### src/rtl/dmem_arbiter_pkg.sv
// dmem_arbiter_pkg: shared defaults, read-source tags and round-robin pointer type
package dmem_arbiter_pkg;
  localparam int A_WIDTH_DEF = 12;
  localparam int D_WIDTH_DEF = 8;
  localparam int DEFER_MAX_DEF = 4;
  typedef enum logic [1:0] {SRC_NONE = 2'd0, SRC_RD = 2'd1, SRC_HOST = 2'd2, SRC_FWD = 2'd3} src_e;
  typedef enum logic {RR_RD = 1'b0, RR_HOST = 1'b1} rr_e;
endpackage

### src/rtl/dmem_arbiter_if.sv
// dmem_arbiter_if: write-back, pipeline read, host and RAM signals of the data memory arbiter
interface dmem_arbiter_if #(
  parameter int A_WIDTH = 12,
  parameter int D_WIDTH = 8
);
  logic wb_req, wb_ack, rd_req, rd_gnt, rd_valid;
  logic host_req, host_we, host_gnt, host_valid;
  logic mem_ce, mem_we, busy;
  logic [A_WIDTH-1:0] wb_addr, rd_addr, host_addr, mem_a;
  logic [D_WIDTH-1:0] wb_data, rd_data, host_wdata, host_rdata, mem_d, mem_q;
  modport slave (
    input wb_req, wb_addr, wb_data, rd_req, rd_addr, host_req, host_we, host_addr, host_wdata, mem_q,
    output wb_ack, rd_gnt, rd_valid, rd_data, host_gnt, host_valid, host_rdata, mem_ce, mem_we, mem_a, mem_d, busy
  );
  modport master (
    output wb_req, wb_addr, wb_data, rd_req, rd_addr, host_req, host_we, host_addr, host_wdata, mem_q,
    input wb_ack, rd_gnt, rd_valid, rd_data, host_gnt, host_valid, host_rdata, mem_ce, mem_we, mem_a, mem_d, busy
  );
endinterface

### src/rtl/dmem_write_buffer.sv
// dmem_write_buffer: one-entry posted write buffer with read-address compare and defer counter
module dmem_write_buffer import dmem_arbiter_pkg::*; #(
  parameter int A_WIDTH = A_WIDTH_DEF,
  parameter int D_WIDTH = D_WIDTH_DEF,
  parameter int DEFER_MAX = DEFER_MAX_DEF
) (
  input  logic               clk,
  input  logic               reset,
  input  logic               load,
  input  logic               drain,
  input  logic               pend,
  input  logic [A_WIDTH-1:0] addr,
  input  logic [D_WIDTH-1:0] data,
  input  logic [A_WIDTH-1:0] rd_addr,
  output logic               hit,
  output logic               full,
  output logic               force_drain,
  output logic [A_WIDTH-1:0] buf_addr,
  output logic [D_WIDTH-1:0] buf_data
);
  localparam int DW = $clog2(DEFER_MAX + 1);
  localparam logic [DW-1:0] DMAX = DW'(DEFER_MAX);
  logic [DW-1:0] defer;
  always_ff @(posedge clk) begin
    if (!reset) begin
      full <= 1'b0;
      defer <= '0;
    end else begin
      full <= load | (full & !drain);
      defer <= (drain | !full) ? '0 : (defer == DMAX) ? defer : defer + DW'(1);
    end
  end
  always_ff @(posedge clk) begin
    if (load) begin
      buf_addr <= addr;
      buf_data <= data;
    end
  end
  assign hit = full & (rd_addr == buf_addr);
  // a waiting write-back or an exhausted defer budget both force the buffer out
  assign force_drain = full & (pend | defer == DMAX);
endmodule

### src/rtl/dmem_arbiter.sv
// dmem_arbiter: shares the single-port data RAM between pipeline reads, posted write-back and host
module dmem_arbiter import dmem_arbiter_pkg::*; #(
  parameter int A_WIDTH = A_WIDTH_DEF,
  parameter int D_WIDTH = D_WIDTH_DEF,
  parameter int DEFER_MAX = DEFER_MAX_DEF
) (
  input logic clk,
  input logic reset,
  dmem_arbiter_if.slave bus
);
  logic full, hit, force_drain, drain, load, rd_pick, rd_ram;
  logic [A_WIDTH-1:0] buf_addr;
  logic [D_WIDTH-1:0] buf_data, fwd_q, rd_hold, host_hold;
  rr_e rr_q, rr_d;
  src_e src_q, src_d;
  dmem_write_buffer #(.A_WIDTH(A_WIDTH), .D_WIDTH(D_WIDTH), .DEFER_MAX(DEFER_MAX)) u_wbuf (
    .clk(clk), .reset(reset), .load(load), .drain(drain), .pend(bus.wb_req),
    .addr(bus.wb_addr), .data(bus.wb_data), .rd_addr(bus.rd_addr),
    .hit(hit), .full(full), .force_drain(force_drain), .buf_addr(buf_addr), .buf_data(buf_data)
  );
  always_comb begin
    rd_pick = bus.rd_req & (full | !bus.host_req | rr_q == RR_RD);
    bus.rd_gnt = reset & !force_drain & rd_pick;
    bus.host_gnt = reset & !full & bus.host_req & !rd_pick;
    rd_ram = bus.rd_gnt & !hit;
    // only a missing pipeline read keeps a full buffer from draining
    drain = reset & full & (force_drain | !(bus.rd_req & !hit));
    load = reset & bus.wb_req & (!full | drain);
    bus.wb_ack = load;
    bus.busy = full;
    bus.mem_ce = drain | rd_ram | bus.host_gnt;
    bus.mem_we = drain | (bus.host_gnt & bus.host_we);
    bus.mem_a = !reset ? '0 : drain ? buf_addr : bus.host_gnt ? bus.host_addr : bus.rd_addr;
    bus.mem_d = !reset ? '0 : drain ? buf_data : bus.host_wdata;
    rr_d = bus.host_gnt ? RR_RD : bus.rd_gnt ? RR_HOST : rr_q;
    src_d = rd_ram ? SRC_RD : bus.rd_gnt ? SRC_FWD : (bus.host_gnt & !bus.host_we) ? SRC_HOST : SRC_NONE;
    bus.rd_valid = (src_q == SRC_RD) | (src_q == SRC_FWD);
    bus.rd_data = (src_q == SRC_RD) ? bus.mem_q : (src_q == SRC_FWD) ? fwd_q : rd_hold;
    bus.host_valid = src_q == SRC_HOST;
    bus.host_rdata = bus.host_valid ? bus.mem_q : host_hold;
  end
  always_ff @(posedge clk) begin
    if (!reset) begin
      rr_q <= RR_RD;
      src_q <= SRC_NONE;
      rd_hold <= '0;
      host_hold <= '0;
    end else begin
      rr_q <= rr_d;
      src_q <= src_d;
      rd_hold <= bus.rd_data;
      host_hold <= bus.host_rdata;
    end
  end
  // the buffer may drain on the forwarding edge, so capture its data then
  always_ff @(posedge clk) fwd_q <= buf_data;
endmodule

### src/flat_wrapper.sv
// flat-port wrapper written by rule: the top's interface ports become plain ports
module dmem_arbiter_flat import dmem_arbiter_pkg::*;
#(
  parameter int A_WIDTH = A_WIDTH_DEF,
  parameter int D_WIDTH = D_WIDTH_DEF,
  parameter int DEFER_MAX = DEFER_MAX_DEF
)
  (clk, reset, bus_wb_req, bus_wb_addr, bus_wb_data, bus_rd_req, bus_rd_addr, bus_host_req, bus_host_we, bus_host_addr, bus_host_wdata, bus_mem_q, bus_wb_ack, bus_rd_gnt, bus_rd_valid, bus_rd_data, bus_host_gnt, bus_host_valid, bus_host_rdata, bus_mem_ce, bus_mem_we, bus_mem_a, bus_mem_d, bus_busy);
  dmem_arbiter_if #(.A_WIDTH(A_WIDTH), .D_WIDTH(D_WIDTH)) bus_i ();
  input logic clk;
  input logic reset;
  input wire logic [$bits(bus_i.wb_req)-1:0] bus_wb_req;
  input wire logic [$bits(bus_i.wb_addr)-1:0] bus_wb_addr;
  input wire logic [$bits(bus_i.wb_data)-1:0] bus_wb_data;
  input wire logic [$bits(bus_i.rd_req)-1:0] bus_rd_req;
  input wire logic [$bits(bus_i.rd_addr)-1:0] bus_rd_addr;
  input wire logic [$bits(bus_i.host_req)-1:0] bus_host_req;
  input wire logic [$bits(bus_i.host_we)-1:0] bus_host_we;
  input wire logic [$bits(bus_i.host_addr)-1:0] bus_host_addr;
  input wire logic [$bits(bus_i.host_wdata)-1:0] bus_host_wdata;
  input wire logic [$bits(bus_i.mem_q)-1:0] bus_mem_q;
  output wire logic [$bits(bus_i.wb_ack)-1:0] bus_wb_ack;
  output wire logic [$bits(bus_i.rd_gnt)-1:0] bus_rd_gnt;
  output wire logic [$bits(bus_i.rd_valid)-1:0] bus_rd_valid;
  output wire logic [$bits(bus_i.rd_data)-1:0] bus_rd_data;
  output wire logic [$bits(bus_i.host_gnt)-1:0] bus_host_gnt;
  output wire logic [$bits(bus_i.host_valid)-1:0] bus_host_valid;
  output wire logic [$bits(bus_i.host_rdata)-1:0] bus_host_rdata;
  output wire logic [$bits(bus_i.mem_ce)-1:0] bus_mem_ce;
  output wire logic [$bits(bus_i.mem_we)-1:0] bus_mem_we;
  output wire logic [$bits(bus_i.mem_a)-1:0] bus_mem_a;
  output wire logic [$bits(bus_i.mem_d)-1:0] bus_mem_d;
  output wire logic [$bits(bus_i.busy)-1:0] bus_busy;
  assign bus_i.wb_req = bus_wb_req;
  assign bus_i.wb_addr = bus_wb_addr;
  assign bus_i.wb_data = bus_wb_data;
  assign bus_i.rd_req = bus_rd_req;
  assign bus_i.rd_addr = bus_rd_addr;
  assign bus_i.host_req = bus_host_req;
  assign bus_i.host_we = bus_host_we;
  assign bus_i.host_addr = bus_host_addr;
  assign bus_i.host_wdata = bus_host_wdata;
  assign bus_i.mem_q = bus_mem_q;
  assign bus_wb_ack = bus_i.wb_ack;
  assign bus_rd_gnt = bus_i.rd_gnt;
  assign bus_rd_valid = bus_i.rd_valid;
  assign bus_rd_data = bus_i.rd_data;
  assign bus_host_gnt = bus_i.host_gnt;
  assign bus_host_valid = bus_i.host_valid;
  assign bus_host_rdata = bus_i.host_rdata;
  assign bus_mem_ce = bus_i.mem_ce;
  assign bus_mem_we = bus_i.mem_we;
  assign bus_mem_a = bus_i.mem_a;
  assign bus_mem_d = bus_i.mem_d;
  assign bus_busy = bus_i.busy;
  dmem_arbiter #(.A_WIDTH(A_WIDTH), .D_WIDTH(D_WIDTH), .DEFER_MAX(DEFER_MAX)) u_core (.clk(clk), .reset(reset), .bus(bus_i));
endmodule
### config.mk
export PLATFORM = asap7
export DESIGN_NAME = dmem_arbiter_flat
export DESIGN_NICKNAME = d
export VERILOG_FILES = /design/src/rtl/dmem_arbiter_pkg.sv /design/src/rtl/dmem_arbiter_if.sv /design/src/rtl/dmem_write_buffer.sv /design/src/rtl/dmem_arbiter.sv /design/src/flat_wrapper.sv
export SDC_FILE = /design/constraint.sdc
export NUM_CORES = 1
export LEC_CHECK = 0
export BUFFER_PORTS_ARGS = -buffer_cell BUFx2_ASAP7_75t_R
export CAP_MARGIN = 0
export CORE_ASPECT_RATIO = 1.4
export CORE_MARGIN = 1
export CORE_UTILIZATION = 40
export CORNER = BC
export CTS_BUF_LIST = BUFx4_ASAP7_75t_R BUFx8_ASAP7_75t_R
export DETAILED_ROUTE_END_ITERATION = 8
export GPL_TIMING_DRIVEN = 0
export PLACE_DENSITY = 0.74
export SYNTH_ARGS = -nofsm -noshare
export SYNTH_HDL_FRONTEND = slang
export SYNTH_SLANG_ARGS = --single-unit
### constraint.sdc
# times in ps, capacitances in fF
create_clock -name clk -period 299 [get_ports clk]
set_input_delay 0 -clock clk [delete_from_list [all_inputs] [get_ports clk]]
set_output_delay 0 -clock clk [all_outputs]
set_load 2 [all_outputs]
==> flow_metrics.tcl, run 1 <==
set metrics [dict create \
    ys_ff_latch 51 \
    outcome "finished, final reports clean" \
    post-cts-setup-buffers 0 \
    p_leak_nw 37.87 \
    holdPathEnd "u_core.u_wbuf.buf_data[0]$_DFFE_PP_" \
    fmax_mhz 3727 \
    drc 0 \
    rr_worst_depth 6 \
    port_buffers 108 \
    die_w_um 10.80 \
    rrSetupSlack_ps 91 \
    grt_pass1_vias 4047 \
    start_kind "register" \
    cts_max_level 2 \
    initial_core_util_pct 40.81 \
    io_pins 110 \
    rows 45 \
    cp.buffers_inverters 2 \
    wl_um 1166 \
    ant_nets 0 \
    synth.avg_cell_area_um2 0.1195 \
    maxCapViolations 0 \
    cts_made_buffers 5 \
    setup_tns_ps 0 \
    max_slew_margin_pct 86.88 \
    syn-cell-area_um2 43.38 \
    die_height_um 14.32 \
    cp.required_ps 299 \
    period_share_pct 89.75 \
    clockBufferDepth 2 \
    cp_top_family "simple AND/OR/NAND/NOR gates" \
    clock_latency_ps 45 \
    cpMaxStageDelayCell "DFFHQNx1" \
    r2r-end "u_core.src_q[1]$_SDFF_PP0_" \
    p_per_area_mw_per_mm2 10790 \
    drive_gt1_share_pct 63.17 \
    synth_nets 429 \
    viasPerCell 6.089 \
    path_class "reg -> out" \
    grt_first_pass_wirelength_um 1814 \
    ys_warn_count 1 \
    post-dp-hpwl_um 916.3 \
    hold_path.class "in -> reg" \
    dr.pass1.iters 4 \
    min_from "bus_wb_data[0]" \
    setup_viol 0 \
    max_stage_delay_ps 55 \
    antenna_cells 0 \
    fin_crit_ps 268.3 \
    grt_max_degree 18 \
    via_count 3970 \
    cts_resized 0 \
    skew_ps 3.529 \
    nFillCells 616 \
    synth.distinct_cells 28 \
    rsz0062_at_grt "false" \
    wl_per_cell_um 1.788 \
    worst_pin_slew_ps 41.99 \
    place_congestion 0.5428 \
    nets 627 \
    clk_pin_slew_ps 23 \
    min_path_cells 5 \
    overflow 0 \
    grt_usage_pct 9.215 \
    coreArea_um2 106.3 \
    crit_fanout 10 \
    path_cells "NOR2x1, OR5x1, OR5x1, OAI21x1, BUFx2, AO21x2, BUFx2" \
    synthCells 363 \
    cts_root_buf "BUFx4" \
    clock-sinks 51 \
    ir_worst_vdd_v 0.002970 \
    drv_slew 0 \
    arrival_ps 268 \
    cts_tree "done" \
    fin_util_pct 57.13 \
    hold_violations 0 \
    dieArea_um2 154.7 \
    ctsHoldBuffers 82 \
    yosysSeqAreaShare_pct 34.29 \
    cp.depth 7 \
    drtIter0Drc 70 \
    timing.rr.start "u_core.u_wbuf.buf_addr[7]$_DFFE_PP_" \
    area_growth_pct 40.00 \
    whs_ps 0.6032 \
    worstSetupEndpointType "output pin" \
]
[flip-flops by register name (all words and copies together) (netlist names)]
name and count:
u_core.fwd_q 8, u_core.host_hold 8, u_core.rd_hold 8, u_core.rr_q 1, u_core.src_q 2, u_core.u_wbuf.buf_addr 12
u_core.u_wbuf.buf_data 8, u_core.u_wbuf.defer 3, u_core.u_wbuf.full 1
[cell families (layout without fill, tap and decap cells)]
group	after synthesis	in the layout	synth area share (%)
AO/OA/AOI/OAI	122	122	29.75
XOR/XNOR	9	9	3.328
buffers and inverters	66	265	8.975
flip-flops	51	51	34.29
AND/OR/NAND/NOR	115	115	23.66
[power breakdown]
part           switching (mW)  internal [mW]
clock                  0.0932         0.0485
combinational          0.0914          0.123
sequential             0.0132          0.286
[final cells by class]
| type | count | area, um2 | share of cell area [%] |
|---|---|---|---|
| clock inverters | 3 | 0.2916 | 0.4802 |
| plain buffers | 29 | 2.231 | 3.673 |
| flip-flops and latches | 51 | 14.87 | 24.49 |
| well taps | 90 | 2.624 | 4.322 |
| inverters | 37 | 1.662 | 2.737 |
| repair buffers | 191 | 13.92 | 22.93 |
| clock buffers | 5 | 0.5103 | 0.8403 |
| multi-input cells | 246 | 24.61 | 40.53 |
[cell usage after synthesis]
cell type | n | share of area (%)
DFFHQNx1 | 51 | 34
AND2x2 | 39 | 7.9
AND3x1 | 36 | 7.3
INVx1 | 36 | 3.6
AO21x1 | 34 | 6.9
OA211x2 | 29 | 7.8
OA21x2 | 27 | 6.4
BUFx2 | 25 | 4.2
AO21x2 | 20 | 4.7
NAND2x1 | 14 | 2.8
NOR2x1 | 14 | 2.8
XNOR2x2 | 6 | 2.2
OR3x1 | 5 | 1.0
AO221x1 | 3 | 1.0
AOI21x1 | 3 | 0.81
BUFx3 | 3 | 0.61
OR5x1 | 3 | 0.81
XOR2x2 | 3 | 1.1
OAI21x1 | 2 | 0.54
OR4x1 | 2 | 0.47
AND4x1 | 1 | 0.24
AO211x2 | 1 | 0.54
AO22x1 | 1 | 0.30
BUFx6f | 1 | 0.34
INVx4 | 1 | 0.20
NAND3x1 | 1 | 0.37
OA31x2 | 1 | 0.50
OAI22x1 | 1 | 0.34
[worst max-delay path by stage]
| stage | start | to | slack [ps] |
|---|---|---|---|
| floorplan | u_core.u_wbuf.buf_addr[7]$_DFFE_PP_ | bus_mem_a[0] | 106 |
| global placement | u_core.u_wbuf.buf_addr[7]$_DFFE_PP_ | bus_mem_a[1] | 84 |
| detailed placement | u_core.u_wbuf.buf_addr[7]$_DFFE_PP_ | bus_mem_d[3] | 84 |
| CTS | u_core.u_wbuf.buf_addr[7]$_DFFE_PP_ | bus_mem_d[3] | 32 |
| global route | u_core.u_wbuf.buf_addr[7]$_DFFE_PP_ | bus_mem_a[3] | 24 |
| finish | u_core.u_wbuf.buf_addr[7]$_DFFE_PP_ | bus_mem_a[2] | 31 |
[cells in the final DEF, fill, tap and decap left out, types with 5 or more instances in the layout]
cell type    n
AO21x1      34
OA211x2     29
OA21x2      27
OR3x1        5
BUFx4        5
NAND2x1     14
INVx1       36
AO21x2      20
XNOR2x2      6
BUFx2      216
DFFHQNx1    51
NOR2x1      14
AND2x2      39
AND3x1      36
[worst min-delay path, stage by stage]
cell	delay [ps]
BUFx2	11
BUFx2	12
BUFx2	12
AND3x1	11
AO21x1	12
[metal layers]
| layer | GRT usage (%) | vias to the layer above | wire (um) |
|---|---|---|---|
| M1 | - | 1636 | - |
| M6 | 0 | 0 | 0 |
| M2 | 17.07 | 2044 | 384 |
| M7 | 0 | - | 0 |
| M5 | 3.281 | 0 | 54 |
| M4 | 3.079 | 58 | 110 |
| M3 | 20.78 | 232 | 617 |
[metrics by stage]
stage,area (um2),worst slack [ps],power [mW],std cells
after floorplan,43.38,106.4,0.4445,363
after global placement,53.87,83.90,0.4984,561
after detailed placement,53.87,83.64,0.5002,561
after CTS,60.65,32.01,0.6570,651
after global routing,60.73,23.74,0.6740,652
final,60.73,30.66,0.6552,652
Note: power is estimated with default switching activity, not from simulation.
==> run 2: changes to the inputs <==
--- a/config.mk
+++ b/config.mk
@@ -9,12 +9,12 @@
 export CAP_MARGIN = 0
 export CORE_ASPECT_RATIO = 1.4
 export CORE_MARGIN = 1
-export CORE_UTILIZATION = 40
+export CORE_UTILIZATION = 58
 export CORNER = BC
 export CTS_BUF_LIST = BUFx4_ASAP7_75t_R BUFx8_ASAP7_75t_R
 export DETAILED_ROUTE_END_ITERATION = 8
 export GPL_TIMING_DRIVEN = 0
-export PLACE_DENSITY = 0.74
+export PLACE_DENSITY = 0.95
 export SYNTH_ARGS = -nofsm -noshare
 export SYNTH_HDL_FRONTEND = slang
 export SYNTH_SLANG_ARGS = --single-unit
==> run 2 against run 1 <==
Die area is 26% lower. Sequential power hardly changed. Fmax rose by 0.12%. Largest power group unchanged. Sequential share of layout area rose by 0.31 points. Non-clock buffer count decreased by 5. Global-route usage is 3.5 points higher. First-iteration DRC count fell by 20%. Highest routed layer unchanged.
==> flow_metrics.tcl, run 2 (synthesis gave the netlist of run 1 again) <==
set metrics [dict create \
    rsz0062_at_grt "false" \
    clockBufferDepth 2 \
    clock_latency_ps 45 \
    io_pins 110 \
    fmax_mhz 3731 \
    rr_worst_depth 6 \
    port_buffers 108 \
    switching_power_mw 0.1987 \
    sequentialPowerShare_pct 44.8 \
    coreArea_um2 72.29 \
    outcome "finished, final reports clean" \
    rows 37 \
    setup_tns_ps 0 \
    timing.rr.start "u_core.u_wbuf.buf_addr[7]$_DFFE_PP_" \
    dr.pass1.iters 4 \
    hold_violations 0 \
    drc 0 \
    post-cts-setup-buffers 0 \
    period_share_pct 89.64 \
    ant_nets 0 \
    die_height_um 12.23 \
    post-dp-hpwl_um 833.9 \
    worst_pin_slew_ps 42.84 \
    clk_pin_slew_ps 23 \
    largest_reg_flops 12 \
    area_growth_pct 38.25 \
    p_leak_nw 37.68 \
    r2r-end "u_core.src_q[1]$_SDFF_PP0_" \
    die_w_um 9.308 \
    finalInstanceArea_um2 59.97 \
    regMostFlops "u_core.u_wbuf.buf_addr" \
    hold_path.class "in -> reg" \
    fin_util_pct 82.96 \
    p_per_area_mw_per_mm2 11130 \
    grt_pass1_vias 4210 \
    drtIter0Drc 56 \
    dpl_cell_area_um2 53.41 \
    nFillCells 353 \
    wl_per_cell_um 1.856 \
    fin_crit_ps 268.0 \
    worstSetupEndpointType "output pin" \
    grt_max_degree 17 \
    wl_um 1171 \
    startpoint "u_core.u_wbuf.buf_addr[7]$_DFFE_PP_" \
    start_kind "register" \
    clock-sinks 51 \
    crit_fanout 10 \
    sw_frac_of_total_pct 29.77 \
    viasPerCell 6.693 \
    cts_made_buffers 5 \
    rrSetupSlack_ps 93 \
    drive_gt1_share_pct 62.84 \
    pwr-share-clk_pct 23.0 \
    drv_slew 0 \
    setup_viol 0 \
    maxCapViolations 0 \
    dieArea_um2 113.8 \
    arrival_ps 268 \
    skew_ps 3.163 \
    cp.required_ps 299 \
    crit_path_end "bus_mem_a[10]" \
    cts_root_buf "BUFx4" \
    final_common_cell "BUFx2" \
    path_class "reg -> out" \
    initial_core_util_pct 60.00 \
    ir_worst_vdd_v 0.003227 \
    overflow 0 \
    cts_max_level 2 \
    grt_usage_pct 12.74 \
    antenna_cells 0 \
    cts_tree "done" \
    max_slew_margin_pct 86.61 \
    place_congestion 0.5486 \
    grt_first_pass_wirelength_um 1855 \
    final_cell_mix "211 x BUFx2, 51 x DFFHQNx1, 39 x AND2x2, 36 x INVx1, 36 x AND3x1" \
    p_int_mw 0.4687 \
    combPwrFrac_pct 32.1 \
    via_count 4223 \
    nets 622 \
]
## run 2: cell count changes in the layout (fill, tap and decap cells not counted)
cell / delta
INVx5: -1
BUFx2: -5
BUFx8: +1
## run 2: final cells by class
| cell class | count | area [um2] | area share [%] |
|---|---|---|---|
| Buffer | 29 | 2.231 | 3.720 |
| Clock buffer | 6 | 0.6853 | 1.143 |
| Clock inverter | 2 | 0.1895 | 0.3161 |
| Inverter | 37 | 1.662 | 2.772 |
| Multi-Input combinational cell | 246 | 24.61 | 41.04 |
| Sequential cell | 51 | 14.87 | 24.80 |
| Tap cell | 74 | 2.158 | 3.598 |
| Timing Repair Buffer | 186 | 13.56 | 22.61 |
## run 2: per-stage QoR
stage               setup WS [ps]  total power, mW  hold slack, ps  std cells
floorplan                   106.4           0.4445          -4.964        363
global placement            85.10           0.4962           9.010        545
detailed placement          83.83           0.4985           9.210        545
CTS                         33.05           0.6625         0.07343        631
global route                23.32           0.6815          0.1398        631
finish                      30.97           0.6674          0.2838        631
## run 2: how the worst min path moves through the flow
stage              startpoint                                  end  slack [ps]  cells after the start
2_1_floorplan     bus_host_we           u_core.src_q[1]$_SDFF_PP0_          -5                      1
3_3_place_gp      bus_host_we           u_core.src_q[1]$_SDFF_PP0_           9                      2
3_5_place_dp      bus_host_we           u_core.src_q[1]$_SDFF_PP0_           9                      2
4_1_cts        bus_wb_data[6]  u_core.u_wbuf.buf_data[6]$_DFFE_PP_        0.07                      5
5_1_grt        bus_wb_data[0]  u_core.u_wbuf.buf_data[0]$_DFFE_PP_         0.1                      5
6_report       bus_wb_addr[1]  u_core.u_wbuf.buf_addr[1]$_DFFE_PP_         0.3                      5
## run 2: timing repair
action,CTS,global route
hold endpoints to repair,35,0
endpoints found under the setup margin,0,0
hold buffers,78,0
resized for setup,0,0
## run 2: metal layers
| layer | routed length (um) | GRT usage, % | vias up |
|---|---|---|---|
| M7 | 0 | 0 | - |
| M1 | - | - | 1626 |
| M5 | 72 | 4.930 | 0 |
| M4 | 144 | 4.120 | 76 |
| M6 | 0 | 0 | 0 |
| M3 | 610 | 28.96 | 335 |
| M2 | 343 | 23.56 | 2186 |
## run 2: worst max-delay path, stage by stage, from the launching register on
cell and delay (ps):
DFFHQNx1 56, NOR2x1 11, OR5x1 32, OR5x1 40, BUFx3 23, OA211x2 25, AO21x2 18, BUFx2 15
## run 2: power by group through the flow
stage          registers [mW]  logic, mW  clock network (mW)
2_1_floorplan           0.307      0.137                   0
3_3_place_gp            0.309      0.188                   0
3_5_place_dp            0.309      0.190                   0
4_1_cts                 0.299      0.212               0.151
5_1_grt                 0.300      0.222               0.159
6_report                0.299      0.214               0.154
==> run 3: changes to the inputs <==
--- a/config.mk
+++ b/config.mk
@@ -9,7 +9,7 @@
 export CAP_MARGIN = 0
 export CORE_ASPECT_RATIO = 1.4
 export CORE_MARGIN = 1
-export CORE_UTILIZATION = 58
+export CORE_UTILIZATION = 56
 export CORNER = BC
 export CTS_BUF_LIST = BUFx4_ASAP7_75t_R BUFx8_ASAP7_75t_R
 export DETAILED_ROUTE_END_ITERATION = 8
@@ -17,4 +17,6 @@
 export PLACE_DENSITY = 0.95
 export SYNTH_ARGS = -nofsm -noshare
 export SYNTH_HDL_FRONTEND = slang
+export SYNTH_HIERARCHICAL = 1
+export SYNTH_MINIMUM_KEEP_SIZE = 0
 export SYNTH_SLANG_ARGS = --single-unit
==> run 3 against run 2 <==
Largest power group unchanged. Wire length down 2.4%. Clock power decreased by 16%. Power grew 1.0%. Highest routed layer unchanged. Critical path depth is 3 higher. Utilization fell by 1.5 points. First-iteration DRC count is 68% higher.
==> flow_metrics.tcl, run 3 <==
set metrics [dict create \
    die_w_um 9.067 \
    cts_tree "done" \
    hold_violations 0 \
    ir_worst_vdd_v 0.003694 \
    drive_gt1_share_pct 54.92 \
    cts_resized 0 \
    fin_crit_ps 292.7 \
    initial_core_util_pct 57.39 \
    grt_pass1_vias 3870 \
    synth.area.top_cells "DFFHQNx1 38%, AO21x1 8.7%, AND3x1 7.4%" \
    clk_pin_slew_ps 21 \
    ctsHoldBuffers 78 \
    crit_fanout 10 \
    dieArea_um2 107.8 \
    final_common_cell "BUFx2" \
    rrSetupSlack_ps 26 \
    wl_m3_um 579 \
    drt-m2-wl_um 324 \
    rr_worst_depth 12 \
    max_slew_margin_pct 84.93 \
    dpl_cell_area_um2 49.21 \
    final_cell_mix "204 x BUFx2, 51 x DFFHQNx1, 42 x INVx1, 39 x AO21x1, 33 x AND3x1" \
    period_share_pct 97.90 \
    cts_made_buffers 5 \
    p_int_mw 0.4688 \
    wl_per_cell_um 1.971 \
    skew_ps 2.812 \
    overflow 0 \
    post-cts-setup-buffers 0 \
    rsz0062_at_grt "false" \
    antenna_cells 0 \
    grt_first_pass_wirelength_um 1773 \
    post-dp-hpwl_um 747.2 \
    clockBufferDepth 2 \
    yosysSeqAreaShare_pct 37.97 \
    io_pins 110 \
    place_congestion 0.5619 \
    sw_frac_of_total_pct 30.48 \
    area_growth_pct 41.88 \
    synthCells 314 \
    finalInstanceArea_um2 55.56 \
    regMostFlops "u_core/u_wbuf/buf_addr" \
    outcome "finished, final reports clean" \
    sequentialPowerShare_pct 47.4 \
    synth.distinct_cells 29 \
    synth.avg_cell_area_um2 0.1247 \
    via_count 3856 \
    nFillCells 246 \
    worst_pin_slew_ps 48.22 \
    min_path_cells 5 \
    start_kind "register" \
    die_height_um 11.89 \
    port_buffers 109 \
    setup_viol 0 \
    clock_latency_ps 44 \
    hold_path.class "in -> reg" \
    drc 0 \
    coreArea_um2 68.23 \
    p_per_area_mw_per_mm2 12140 \
    yosysMostFrequentCell "DFFHQNx1" \
    dr.pass1.iters 4 \
    synth_nets 380 \
    combPwrFrac_pct 33.3 \
    switching_power_mw 0.2056 \
    ant_nets 0 \
    path_class "reg -> out" \
    drtIter0Drc 94 \
    pwr-share-clk_pct 19.3 \
    rows 36 \
    arrival_ps 293 \
    grt_usage_pct 13.24 \
    ys_ff_latch 51 \
    drv_slew 0 \
    grt_max_degree 16 \
    wl_um 1143 \
    synthFlopType "DFFHQNx1" \
    p_leak_nw 33.75 \
    largest_reg_flops 12 \
    cts_max_level 2 \
    nets 574 \
    viasPerCell 6.648 \
    worstSetupEndpointType "output pin" \
    fmax_mhz 3416 \
    clock-sinks 51 \
    ys_warn_count 34 \
    cp.required_ps 299 \
    maxCapViolations 0 \
    synth_top_cell_by_area "DFFHQNx1" \
    setup_tns_ps 0 \
    synthTopCellsByCount "51 x DFFHQNx1, 42 x INVx1, 39 x AO21x1, 33 x AND3x1, 22 x OA211x2" \
    cts_root_buf "BUFx4" \
    synthArstFlopShare_pct 0 \
    yosys.area.top_type_share_pct 37.97 \
    dr_wl_m4_um 148 \
    syn-cell-area_um2 39.16 \
]
-- run 3: changes by cell type after synthesis, sizes merged, moves of 8 or more --
| cell | before | now |
|---|---|---|
| AND2 | 39 | 14 |
| XOR2 | 3 | 13 |
| AO221 | 3 | 12 |
| AO21 | 54 | 39 |
| OA21 | 27 | 11 |
| INV | 37 | 45 |
-- run 3: layout make-up --
type	instances	area, um2	area share (%)
multi-input cells	196	20.46	36.81
flip-flops and latches	51	14.87	26.76
repair buffers	187	13.63	24.53
well taps	72	2.100	3.779
inverters	45	2.012	3.621
plain buffers	22	1.823	3.280
clock buffers	5	0.5103	0.9184
clock inverters	2	0.1604	0.2886
-- run 3: layer usage --
metal	up-vias	global-route usage, %	share of wire (%)
M3	386	29.56	51
M4	97	5.448	13
M6	0	0	0
M7	-	0	0
M5	0	6.153	8.0
M2	1934	23.14	28
M1	1439	-	-
-- run 3: kinds of logic (layout without fill, tap and decap cells) --
family	count (synthesis)	in the layout	synth area share, %
compound gates	90	90	24.83
xor+xnor	13	13	5.622
buf+inv	67	261	9.792
flops	51	51	37.97
simple gates	93	93	21.78
-- run 3: worst paths after layout --
kind	end	startpoint
max	bus_mem_d[6]	u_core/u_wbuf/buf_addr[1]$_DFFE_PP_
min	u_core/u_wbuf/buf_data[3]$_DFFE_PP_	bus_wb_data[3]
max reg2reg	u_core/u_wbuf/full$_SDFF_PN0_	u_core/u_wbuf/buf_addr[1]$_DFFE_PP_
min reg2reg	u_core/fwd_q[7]$_DFF_P_	u_core/u_wbuf/buf_data[7]$_DFFE_PP_
-- run 3: critical path, cell delays in order, from the launching register on --
cell,delay [ps]
DFFHQNx1,52
XOR2x1,20
AND4x1,25
AND5x2,33
INVx1,12
AO31x2,21
INVx2,10
BUFx4f,18
BUFx3,21
AO21x1,17
BUFx2,15
-- run 3: per-stage QoR --
| stage | hold WS [ps] | setup slack [ps] | power (mW) | std cells | utilization (%) |
|---|---|---|---|---|---|
| final | 2.492 | 6.288 | 0.6744 | 580 | 81.43 |
| after global routing | 1.292 | 2.846 | 0.6900 | 580 | 81.43 |
| after CTS | 1.410 | 15.12 | 0.6654 | 580 | 81.43 |
| after detailed placement | 14.77 | 35.54 | 0.5128 | 495 | 72.12 |
| after global placement | 14.52 | 35.74 | 0.5102 | 495 | 72.12 |
| after floorplan | 0.8216 | 53.36 | 0.4574 | 314 | - |
-- run 3: power by group through the flow --
stage / clock network (mW) / logic (mW) / registers (mW)
detailed placement: 0 / 0.184 / 0.329
finish: 0.130 / 0.225 / 0.320
CTS: 0.128 / 0.218 / 0.319
global placement: 0 / 0.182 / 0.328
global route: 0.137 / 0.232 / 0.321
floorplan: 0 / 0.131 / 0.326
